==> config.mk <==
export PLATFORM = ihp-sg13g2
export DESIGN_NAME = qspi_flash_responder
export DESIGN_NICKNAME = d
export VERILOG_FILES = /design/src/rtl/qspi_flash_responder_pkg.sv /design/src/rtl/qspi_shift_in.sv /design/src/rtl/qspi_flash_responder.sv
export SDC_FILE = /design/constraint.sdc
export NUM_CORES = 1
export LEC_CHECK = 0
export BUFFER_PORTS_ARGS = -buffer_cell sg13g2_buf_2
export CORE_ASPECT_RATIO = 1.25
export CORE_MARGIN = 25
export CORE_UTILIZATION = 54
export CTS_CLUSTER_DIAMETER = 30
export DETAILED_ROUTE_END_ITERATION = 7
export PLACE_DENSITY = 0.85
export SLEW_MARGIN = 5
export SYNTH_ARGS = -nofsm -noshare
export SYNTH_HDL_FRONTEND = slang
export SYNTH_SLANG_ARGS = --single-unit
==> constraint.sdc <==
create_clock -name clk -period 2.2 [get_ports clk]
set_clock_uncertainty 0.2 [all_clocks]
set_input_delay 0.22 -clock clk [delete_from_list [all_inputs] [get_ports clk]]
set_output_delay 0.22 -clock clk [all_outputs]
set_load 0.02 [all_outputs]
==> src/rtl/qspi_flash_responder_pkg.sv <==
// qspi_flash_responder_pkg: shared QSPI command codes, lane width and default dummy count
package qspi_flash_responder_pkg;
    typedef enum logic [7:0] {
        CmdReset   = 8'h99,
        CmdPowerUp = 8'hAB,
        CmdRead    = 8'hEB
    } cmd_t;
    localparam int NIBBLE_W             = 4;
    localparam int DEFAULT_DUMMY_CYCLES = 6;
endpackage

==> src/rtl/qspi_shift_in.sv <==
// qspi_shift_in: MSB-first shift register of COUNT lanes of LANE_W bits, flagging the final capture
module qspi_shift_in
    import qspi_flash_responder_pkg::*;
#(
    parameter int LANE_W = NIBBLE_W,
    parameter int COUNT  = 8
) (
    input  logic                    clk,
    input  logic                    rst,
    input  logic                    clr_i,
    input  logic                    en_i,
    input  logic [LANE_W-1:0]       din_i,
    output logic [LANE_W*COUNT-1:0] value_o,
    output logic                    done_o
);
    localparam int W    = LANE_W * COUNT;
    localparam int CW   = $clog2(COUNT + 1);
    logic [W-1:0]        data_q;
    logic [CW-1:0]       cnt_q;
    logic [W+LANE_W-1:0] shifted;
    // value_o already contains the lane arriving this cycle so the caller can decode on the last edge
    assign shifted = {data_q, din_i};
    assign value_o = shifted[W-1:0];
    assign done_o  = en_i && (cnt_q == CW'(COUNT - 1));
    // shift one lane per enabled cycle; the counter restarts after the last lane or on clear
    always_ff @(posedge clk or negedge rst) begin
        if (!rst) begin
            data_q <= '0;
            cnt_q  <= '0;
        end else if (clr_i) begin
            cnt_q <= '0;
        end else if (en_i) begin
            data_q <= value_o;
            cnt_q  <= done_o ? '0 : cnt_q + 1'b1;
        end
    end
endmodule

==> src/rtl/qspi_flash_responder.sv <==
// qspi_flash_responder: QSPI flash target for reset/power-up/quad-read; QSPI_RESPONDER_WRAP_EN wraps reads in 16-byte lines
module qspi_flash_responder
    import qspi_flash_responder_pkg::*;
#(
    parameter int ADDR_W       = 24,
    parameter int DUMMY_CYCLES = DEFAULT_DUMMY_CYCLES
) (
    input  logic              clk,
    input  logic              rst,
    input  logic              cs,
    input  logic [3:0]        io_in,
    output logic [3:0]        io_out,
    output logic              io_oe,
    output logic              mem_en,
    output logic [ADDR_W-1:0] mem_addr,
    input  logic [7:0]        mem_rdata,
    output logic              powered
);
    localparam int CNT_W = $clog2(DUMMY_CYCLES);

    typedef enum logic [2:0] {Asleep, Idle, Cmd, Addr, Dummy, Data, Ignore} state_t;

    state_t            state_q, state_d;
    logic              powered_q, powered_d;
    logic [ADDR_W-1:0] addr_q, addr_d;
    logic [7:0]        byte_q, byte_d;
    logic              half_q, half_d;
    logic [CNT_W-1:0]  cnt_q, cnt_d;
    logic [3:0]        io_out_q, io_out_d;
    logic              io_oe_q, io_oe_d;
    logic              mem_en_q, mem_en_d;
    logic [ADDR_W-1:0] mem_addr_q, mem_addr_d;

    logic              cmd_en, cmd_done, addr_en, addr_done, fetch;
    logic [7:0]        cmd_val;
    logic [ADDR_W-1:0] addr_val, fetch_src;

    function automatic logic [ADDR_W-1:0] next_addr(input logic [ADDR_W-1:0] a);
`ifdef QSPI_RESPONDER_WRAP_EN
        return {a[ADDR_W-1:4], a[3:0] + 4'd1};
`else
        return a + 1'b1;
`endif
    endfunction

    assign cmd_en  = !cs && (state_q inside {Asleep, Idle, Cmd});
    assign addr_en = !cs && (state_q == Addr);

    qspi_shift_in #(.LANE_W(1), .COUNT(8)) u_cmd (
        .clk     (clk),
        .rst     (rst),
        .clr_i   (cs),
        .en_i    (cmd_en),
        .din_i   (io_in[0]),
        .value_o (cmd_val),
        .done_o  (cmd_done)
    );

    qspi_shift_in #(.LANE_W(NIBBLE_W), .COUNT(ADDR_W / NIBBLE_W)) u_addr (
        .clk     (clk),
        .rst     (rst),
        .clr_i   (cs),
        .en_i    (addr_en),
        .din_i   (io_in),
        .value_o (addr_val),
        .done_o  (addr_done)
    );

    // with two dummy cycles the first fetch coincides with the last address nibble
    assign fetch_src = (state_q == Addr) ? addr_val : addr_q;

    assign io_out   = io_out_q;
    assign io_oe    = io_oe_q;
    assign mem_en   = mem_en_q;
    assign mem_addr = mem_addr_q;
    assign powered  = powered_q;

    // next-state and registered-output decode; addr_q always holds the next byte to fetch
    always_comb begin
        state_d    = state_q;
        powered_d  = powered_q;
        addr_d     = addr_q;
        byte_d     = byte_q;
        half_d     = half_q;
        cnt_d      = cnt_q;
        io_out_d   = io_out_q;
        io_oe_d    = io_oe_q;
        mem_en_d   = 1'b0;
        mem_addr_d = mem_addr_q;
        fetch      = 1'b0;
        if (cs) begin
            state_d = powered_q ? Idle : Asleep;
            io_oe_d = 1'b0;
        end else begin
            case (state_q)
                Asleep, Idle: state_d = Cmd;
                Cmd: begin
                    if (cmd_done) begin
                        case (cmd_val)
                            CmdReset: begin
                                powered_d = 1'b0;
                                state_d   = Ignore;
                            end
                            CmdPowerUp: begin
                                powered_d = 1'b1;
                                state_d   = Ignore;
                            end
                            CmdRead: state_d = powered_q ? Addr : Ignore;
                            default: state_d = Ignore;
                        endcase
                    end
                end
                Addr: begin
                    if (addr_done) begin
                        state_d = Dummy;
                        cnt_d   = '0;
                        addr_d  = addr_val;
                        fetch   = (DUMMY_CYCLES == 2);
                    end
                end
                Dummy: begin
                    cnt_d = cnt_q + 1'b1;
                    fetch = (DUMMY_CYCLES > 2) && (cnt_q == CNT_W'(DUMMY_CYCLES - 3));
                    byte_d = (cnt_q == CNT_W'(DUMMY_CYCLES - 2)) ? mem_rdata : byte_q;
                    if (cnt_q == CNT_W'(DUMMY_CYCLES - 1)) begin
                        state_d  = Data;
                        io_oe_d  = 1'b1;
                        io_out_d = byte_q[7:4];
                        half_d   = 1'b0;
                        fetch    = 1'b1;
                    end
                end
                Data: begin
                    io_out_d = half_q ? byte_q[7:4] : byte_q[3:0];
                    byte_d   = half_q ? byte_q : mem_rdata;
                    half_d   = !half_q;
                    fetch    = half_q;
                end
                default: state_d = state_q;
            endcase
        end
        if (fetch) begin
            mem_en_d   = 1'b1;
            mem_addr_d = fetch_src;
            addr_d     = next_addr(fetch_src);
        end
    end

    // state and output registers; async reset also forgets the power-up
    always_ff @(posedge clk or negedge rst) begin
        if (!rst) begin
            state_q    <= Asleep;
            powered_q  <= 1'b0;
            addr_q     <= '0;
            byte_q     <= '0;
            half_q     <= 1'b0;
            cnt_q      <= '0;
            io_out_q   <= '0;
            io_oe_q    <= 1'b0;
            mem_en_q   <= 1'b0;
            mem_addr_q <= '0;
        end else begin
            state_q    <= state_d;
            powered_q  <= powered_d;
            addr_q     <= addr_d;
            byte_q     <= byte_d;
            half_q     <= half_d;
            cnt_q      <= cnt_d;
            io_out_q   <= io_out_d;
            io_oe_q    <= io_oe_d;
            mem_en_q   <= mem_en_d;
            mem_addr_q <= mem_addr_d;
        end
    end
endmodule

==> results of run 1 <==
worst max-delay path: cells and delay by family:
kind / cells / cell delay [ns]
AOI/OAI and AO/OA: 3 / 0.58
and+or+nand+nor: 2 / 0.47
buffers and inverters: 2 / 0.46
muxes: 1 / 0.21
flip-flops by register name, summed over array words and instances (netlist names):
register,count
addr_q,24
byte_q,8
cnt_q,3
half_q,1
io_oe,1
io_out,4
mem_addr,24
mem_en,1
powered,1
state_q,3
u_addr.cnt_q,3
u_addr.data_q,20
u_cmd.cnt_q,4
u_cmd.data_q,7
placed cells by master (no fill, tap or decap):
cell type / netlist / routed
dfrbpq_1: 104 / 104
o21ai_1: 74 / 74
nand2_1: 60 / 60
buf_1: 11 / 51
buf_2: 14 / 47
mux2_1: 45 / 45
inv_1: 34 / 42
nor2_1: 38 / 38
a21oi_1: 29 / 29
nand3_1: 18 / 18
a221oi_1: 16 / 16
buf_16: 1 / 16
dlygate4sd3_1: 0 / 14
nor3_1: 12 / 12
a22oi_1: 11 / 11
nor2b_1: 8 / 8
and4_1: 8 / 8
and2_1: 7 / 7
nand4_1: 7 / 7
a21o_1: 6 / 6
nand2b_1: 6 / 6
nor2_2: 5 / 5
nand3b_1: 5 / 5
or3_1: 5 / 5
and3_1: 4 / 4
nor4_1: 4 / 4
nor3_2: 4 / 4
nand2_2: 3 / 3
or2_1: 3 / 3
xor2_1: 2 / 2
xnor2_1: 2 / 2
nor2b_2: 1 / 1
nand2b_2: 1 / 1
inv_4: 1 / 1
or4_1: 1 / 1
nor4_2: 1 / 1
buf_8: 6 / 1
buf_4: 10 / 1
metal layers:
layer	track usage	wire, microns	part of all wire	vias to the layer above
Metal3	0.107	7420	0.41	195
Metal5	0	11	0.00061	-
Metal2	0.196	9600	0.53	2095
Metal4	0.00384	1140	0.063	4
Metal1	-	-	-	2254
worst max path at each step:
stage	start	end	cells after the start
5_1_grt	io_in[0]	addr_q[23]	8
6_report	io_in[0]	addr_q[23]	8
2_1_floorplan	state_q[2]	addr_q[23]	10
3_3_place_gp	io_in[0]	addr_q[23]	7
3_5_place_dp	state_q[1]	addr_q[1]	9
4_1_cts	state_q[1]	addr_q[23]	8
power by group through the flow:
stage / Clock [mW] / Combinational (mW) / Sequential (mW)
2_1_floorplan: 0 / 0.616 / 3.66
3_3_place_gp: 0 / 0.955 / 3.64
4_1_cts: 1.66 / 1.01 / 3.65
5_1_grt: 1.74 / 1.12 / 3.71
3_5_place_dp: 0 / 0.991 / 3.67
6_report: 1.65 / 1.01 / 3.65
cell families (layout without fill, tap and decap cells):
kind of cell,Yosys count,in the layout,share of synthesized area
buffers and inverters,77,173,0.0742
AO/OA/AOI/OAI,136,136,0.138
XOR/XNOR,4,4,0.00587
AND/OR/NAND/NOR,201,201,0.185
multiplexers,45,45,0.0825
flip-flops,104,104,0.515
final cells by class:
cell class	count	area [sq um]	area share
clock buffer	17	749	0.0670
clock inverter	8	43.5	0.00389
inverter	35	196	0.0175
timing repair buffer	113	1040	0.0929
multi-input combinational	386	4070	0.363
sequential	104	5090	0.455
through the flow:
| step | area [sq um] | cells | hold slack, ns |
|---|---|---|---|
| floorplan | 9900 | 567 | 0.0544 |
| finish | 11200 | 663 | 0.0763 |
| global placement | 10200 | 624 | 0.0705 |
| detailed placement | 10200 | 624 | 0.0670 |
| CTS | 11200 | 663 | 0.0768 |
| global route | 11200 | 663 | 0.0965 |
what timing repair did:
action,CTS,global route
hold endpoints to repair,21,0
setup endpoints to repair,0,0
hold buffers,14,0
==> results_dict.tcl, run 1 <==
set metrics [dict create \
    outcome "complete, but fails checks" \
    failed_checks "max-fanout violations" \
    synth_seq_area_share 0.515 \
    p_sw_frac 0.225 \
    postSynthCellCount 567 \
    syn_area_sq_um 9900 \
    hold_viol_final 0 \
    cts_tree "done" \
    period_minus_slack_ns 1.99 \
    dieWidth_microns 171 \
    synth_ff_type "dfrbpq_1" \
    whs_path_depth 2 \
    place_ws_ns 0.273 \
    fin_crit_sh 0.904 \
    drt_iter0_markers 339 \
    slew_violations 0 \
    max_stage_delay_ns 0.34 \
    synth_top_area_frac 0.515 \
    cts_root_buf "buf_8" \
    finalPower_mw 6.30 \
    synth.most_common_cell "dfrbpq_1" \
    vdd_drop_max_mv 5.22 \
    drt-pass1-iter-count 4 \
    max_freq_mhz 503 \
    dp_hpwl_mm 13.7 \
    grt_setup_unrepaired "no" \
    netlist_top_cells_area "dfrbpq_1 51%, mux2_1 8.2%, o21ai_1 6.8%" \
    num_antenna_cells 0 \
    grt_pass1_vias 4476 \
    synth_common_cells "104 x dfrbpq_1, 74 x o21ai_1, 60 x nand2_1, 45 x mux2_1, 38 x nor2_1" \
    finalSetupViolCount 0 \
    globalRouteTotalUtil 0.0739 \
    grt-ovfl-total 0 \
    synth.avg_cell_area_sq_um 17.5 \
    start_util 0.557 \
    crit_type "input port to flip-flop" \
    antenna_found_initial 0 \
    synth.net_count 582 \
    fp.dieH_microns 201 \
    yosysWarnings 1 \
    ys_ff_latch 104 \
    reg2reg_depth 8 \
    p_sw_mw 1.42 \
    cts_setup_buffers 0 \
    tap_cells 0 \
    ant_nets 0 \
    core_sq_um 17800 \
    ios 46 \
    hp-start "u_cmd.cnt_q[3]" \
    clk_latency_ns 0.30 \
    cts_buffer_depth 2 \
    worstReg2RegEnd "addr_q[23]" \
    tns_ns 0 \
    path_clk_slew_ns 0.03 \
    fp-row-count 39 \
    slew_headroom 0.816 \
    drt-total-wl_mm 18.2 \
    pwr-share-seq 0.579 \
    numCtsBuffers 17 \
    max-cap-violations 0 \
    vias 4548 \
    slowest_stage "dlygate4sd3_1" \
    worstMarginPinSlew_ns 0.460 \
    p_per_area_nw_per_um2 563 \
    yosysTopAreaCell "dfrbpq_1" \
    clockPowerShare 0.261 \
    leakagePower_nw 486 \
    grt_pass1_wl_mm 29.4 \
    dieArea_sq_um 34500 \
    portBuffers 45 \
    viasPerCell 6.86 \
    holdPathEnd "u_cmd.cnt_q[3]" \
    worstPathCellList "dlygate4sd3_1 > buf_2 > nand3_1 > nor3_2 > a22oi_1 > a221oi_1 > mux2_1 > o21ai_1" \
    layout.nets 672 \
    gp_congestion 0.526 \
    p_int_mw 4.89 \
    final_util 0.630 \
    endpoint_kind "flip-flop" \
    grt_max_degree 17 \
    pwr-share-comb 0.160 \
    wl_per_cell_microns 27.4 \
    htreeDepth 4 \
    drc_errors 0 \
    area_growth_pct 13.1 \
    clock-sinks 104 \
    r2r_slack_ns 0.23 \
    worst_slack_ns 0.212 \
    cp.arrival_ns 1.96 \
    r2r_start "state_q[1]" \
    ctsResizeCount 0 \
    hold_class "flip-flop to flip-flop" \
    fill_cells 877 \
    drive_gt1_frac 0.122 \
    required_ns 2.17 \
    drv_fanout 1 \
    setup.worst_path.start_class "input port" \
    path_max_fanout 8 \
    synth_cell_types 37 \
]
Note: power is estimated with default switching activity, not from simulation.
==> inputs of run 2 (changes only) <==
SYNTH_HIERARCHICAL = 1   (was not set)
==> results_dict.tcl, run 2 <==
set metrics [dict create \
    num_antenna_cells 0 \
    ant_nets 0 \
    synth_common_cells "104 x dfrbpq_1, 66 x mux2_1, 49 x nand2_1, 47 x o21ai_1, 40 x nor2_1" \
    drt-pass1-iter-count 4 \
    path_max_fanout 8 \
    hold_class "flip-flop to flip-flop" \
    fp-row-count 39 \
    max-cap-violations 0 \
    holdWs_ns 0.0839 \
    fin_crit_sh 0.893 \
    wl_metal3_mm 7.49 \
    worstMarginPinSlew_ns 0.482 \
    grt_setup_unrepaired "no" \
    synth_seq_area_share 0.514 \
    finalSetupViolCount 0 \
    synth.net_count 560 \
    failed_checks "max-fanout violations" \
    drc_errors 0 \
    wirelength_metal2_mm 9.81 \
    vias 4566 \
    antenna_found_initial 0 \
    viasPerCell 7.01 \
    leakagePower_nw 483 \
    netlist_top_cells_area "dfrbpq_1 51%, mux2_1 12%, o21ai_1 4.3%" \
    final_common_cell "dfrbpq_1" \
    grt_pass1_wl_mm 29.9 \
    synth_cell_types 34 \
    ys_ff_latch 104 \
    required_ns 2.16 \
    yosysWarnings 5 \
    setup.worst_path.start_class "flip-flop" \
    dp_hpwl_mm 14.2 \
    metal4WireLength_mm 1.35 \
    area_growth_pct 13.8 \
    worst_slack_ns 0.236 \
    max_freq_mhz 509 \
    start_util 0.558 \
    endpoint_kind "flip-flop" \
    dieWidth_microns 171 \
    cp.arrival_ns 1.92 \
    grt_max_degree 17 \
    core_sq_um 17800 \
    cts_root_buf "buf_8" \
    numCtsBuffers 17 \
    syn_area_sq_um 9920 \
    fp.dieH_microns 202 \
    clk_latency_ns 0.30 \
    yosysTopAreaCell "dfrbpq_1" \
    synth.most_common_cell "dfrbpq_1" \
    synth.avg_cell_area_sq_um 18.2 \
    clock-sinks 104 \
    postSynthCellCount 545 \
    vdd_drop_max_mv 15.8 \
    wl_per_cell_microns 28.7 \
    outcome "complete, but fails checks" \
    globalRouteTotalUtil 0.0755 \
    period_minus_slack_ns 1.96 \
    crit_type "flip-flop to flip-flop" \
    path_clk_slew_ns 0.03 \
    drive_gt1_frac 0.112 \
    synth_top_area_frac 0.514 \
    slew_violations 0 \
    layout.nets 660 \
    grt-ovfl-total 0 \
    drt-total-wl_mm 18.7 \
    tap_cells 0 \
    synth_ff_type "dfrbpq_1" \
    final_cell_mix "104 x dfrbpq_1, 66 x mux2_1, 55 x buf_1, 50 x buf_2, 49 x nand2_1" \
    ios 46 \
    tns_ns 0 \
    cts_tree "done" \
    htreeDepth 4 \
    cts_buffer_depth 2 \
    top_layer_used "Metal5" \
    drt_iter0_markers 391 \
    place_ws_ns 0.202 \
    drv_fanout 1 \
    grt_pass1_vias 4504 \
    dieArea_sq_um 34500 \
    ctsResizeCount 0 \
    p_per_area_nw_per_um2 423 \
    gp_congestion 0.508 \
    portBuffers 45 \
    slew_headroom 0.808 \
    hold_viol_final 0 \
]
## run 2: cell types whose count changed in the layout (fill, tap and decap cells not counted), sizes merged, moves of 5 or more
cell	delta
buf	+6
nand2	-12
inv	-8
o21ai	-27
nor3	-8
mux2	+21
and2	+9
nand4	+5
## run 2: critical path, stage by stage (launching register included)
cell	delay (ns)
dfrbpq_1	0.25
nand3b_1	0.13
buf_1	0.11
buf_2	0.12
buf_2	0.12
or3_1	0.19
a22oi_1	0.11
buf_1	0.19
nand2_2	0.12
mux2_1	0.15
a221oi_1	0.14
## run 2: per-stage QoR
stage | cells | total power [mW] | util | instance area [sq um]
floorplan | 545 | 3.02 | - | 9920
finish | 651 | 4.77 | 0.636 | 11300
global placement | 610 | 3.12 | 0.577 | 10300
CTS | 649 | 4.80 | 0.635 | 11300
detailed placement | 610 | 3.13 | 0.577 | 10300
global route | 651 | 4.91 | 0.636 | 11300
## run 2: kinds of logic after synthesis
kind of cell,after synthesis,synth area share
flops,104,0.514
mux,66,0.121
buf+inv,65,0.0660
xor+xnor,9,0.0132
compound gates,112,0.119
simple gates,189,0.168
## run 2: power breakdown
part / total, mW / switching [mW] / internal [mW]
clock: 1.64 / 0.543 / 1.10
combinational: 0.260 / 0.119 / 0.141
sequential: 2.87 / 0.122 / 2.75
total: 4.77 / 0.783 / 3.99
## run 2: per-layer routing
layer / vias up / global-route usage
Metal1: 2216 / -
Metal2: 2102 / 0.204
Metal3: 246 / 0.106
Metal4: 2 / 0.00397
Metal5: - / 0
## run 2: area by class of cell
type	instances	area, sq um
Fill cell	845	6470
Sequential cell	104	5090
Multi-Input combinational cell	376	4170
Timing Repair Buffer	119	1080
Clock buffer	17	749
Inverter	27	149
Clock inverter	8	43.5
## run 2: what timing repair did
item                       4_1_cts  5_1_grt
setup endpoints to repair        0        1
setup buffers                    0        2
hold buffers                    14        0
hold endpoints to repair        22        0
## run 2: final timing paths
check	start	endpoint	slack (ns)	depth (start not counted)
setup / recovery	state_q[0]	addr_q[23]	0.24	10
hold / removal	mem_addr[5]	mem_addr[5]	0.08	2
setup reg to reg	state_q[0]	addr_q[23]	0.24	10
hold reg to reg	mem_addr[5]	mem_addr[5]	0.08	2
max in group asynchronous	rst	mem_addr[20]	0.82	5
min in group asynchronous	rst	mem_addr[7]	0.34	2
==> inputs of run 3 (changes only) <==
CORE_ASPECT_RATIO = 0.7   (was 1.25)
==> results_dict.tcl, run 3 (synthesis results as in run 2) <==
set metrics [dict create \
    vdd_drop_max_mv 6.51 \
    outcome "complete, but fails checks" \
    worst_slack_ns 0.188 \
    globalRouteTotalUtil 0.0773 \
    path_clk_slew_ns 0.03 \
    portBuffers 45 \
    area_growth_pct 13.7 \
    htreeDepth 4 \
    dp_cells 609 \
    crit_type "input port to flip-flop" \
    fp.dieH_microns 163 \
    hold_class "flip-flop to flip-flop" \
    fin_area_sq_um 11300 \
    grt_setup_unrepaired "no" \
    drc_errors 0 \
    fin_crit_sh 0.915 \
    worstPathCellList "dlygate4sd3_1 > buf_2 > nand3_1 > or3_1 > a22oi_1 > buf_1 > nand3_1 > mux2_1 > and2_1" \
    cts_buffer_depth 2 \
    endpoint_kind "flip-flop" \
    fill_cells 817 \
    setup.worst_path.start_class "input port" \
    grt_pass1_vias 4654 \
    path_max_fanout 8 \
    place_ws_ns 0.290 \
    ant_nets 0 \
    crit_buf_inv 3 \
    core_sq_um 17700 \
    crit_top_cell "nand3_1" \
    slew_violations 0 \
    leakagePower_nw 485 \
    dieArea_sq_um 34600 \
    period_minus_slack_ns 2.01 \
    grt-ovfl-total 0 \
    clock-sinks 104 \
    worstMarginPinSlew_ns 0.509 \
    drt_iter0_markers 365 \
    p_per_area_nw_per_um2 427 \
    cts_setup_buffers 0 \
    dpl_cell_area_sq_um 10300 \
    layout.nets 657 \
    fp-row-count 29 \
    max_freq_mhz 497 \
    num_antenna_cells 0 \
    tns_ns 0 \
    antenna_found_initial 0 \
    final_common_cell "dfrbpq_1" \
    tap_cells 0 \
    cp_top_family "buffers and inverters" \
    instances_no_fill 648 \
    final_cell_mix "104 x dfrbpq_1, 66 x mux2_1, 54 x buf_1, 49 x nand2_1" \
    numCtsBuffers 17 \
    required_ns 2.19 \
    drt-total-wl_mm 19.7 \
    vias 4496 \
    finalSetupViolCount 0 \
    drv_fanout 1 \
    cts_tree "done" \
    dieWidth_microns 212 \
    cts_root_buf "buf_8" \
    failed_checks "max-fanout violations" \
    regArea_sq_um 5090 \
    ios 46 \
    cp.arrival_ns 2.00 \
    multi_input_area_sq_um 4170 \
    gp_congestion 0.508 \
    slowest_stage "dlygate4sd3_1" \
    drive_gt1_frac 0.111 \
    finalPower_mw 4.81 \
    wl_per_cell_microns 30.4 \
    slew_headroom 0.797 \
    final_util 0.638 \
    drt-pass1-iter-count 5 \
    hold_viol_final 0 \
    grt_pass1_wl_mm 31.2 \
    grt_max_degree 17 \
    clk_latency_ns 0.30 \
    start_util 0.561 \
    viasPerCell 6.94 \
    max_stage_delay_ns 0.34 \
    dp_hpwl_mm 14.7 \
    max-cap-violations 0 \
    holdWs_ns 0.0828 \
]
[run 3: area by class of cell]
class	instances	share of cell area
Multi-Input combinational cell	376	0.370
Clock buffer	17	0.0664
Timing Repair Buffer	116	0.0949
Clock inverter	8	0.00386
Inverter	27	0.0132
Sequential cell	104	0.452
[run 3: worst min-delay path: stages (launching register included)]
cell	delay [ns]
dfrbpq_1	0.17
nand2_1	0.04
o21ai_1	0.04
[run 3: repair_timing]
item                                    CTS  global route
gates resized for setup                   0             1
hold endpoints to repair                 20             0
hold buffers                             14             0
endpoints found under the setup margin    0             1
[run 3: final timing paths]
kind / start / to / slack (ns) / depth (start not counted)
worst max-delay path: io_in[0] / addr_q[15] / 0.19 / 9
worst min-delay path: mem_addr[6] / mem_addr[6] / 0.08 / 2
worst max register to register: state_q[2] / addr_q[23] / 0.24 / 9
worst min register to register: mem_addr[6] / mem_addr[6] / 0.08 / 2
max in group asynchronous: rst / u_addr/data_q[14] / 0.82 / 5
min in group asynchronous: rst / u_cmd/cnt_q[1] / 0.32 / 2
[run 3: power breakdown]
group | total, mW | internal [mW] | switching [mW]
Combinational | 0.273 | 0.143 | 0.130
Clock | 1.66 | 1.10 | 0.557
Sequential | 2.88 | 2.75 | 0.133
[run 3: per-layer routing]
layer | wire, microns | GRT usage | vias to the layer above
Metal5 | 29 | 0 | -
Metal4 | 764 | 0.000387 | 11
Metal2 | 9330 | 0.182 | 2112
Metal1 | - | - | 2199
Metal3 | 9540 | 0.133 | 174
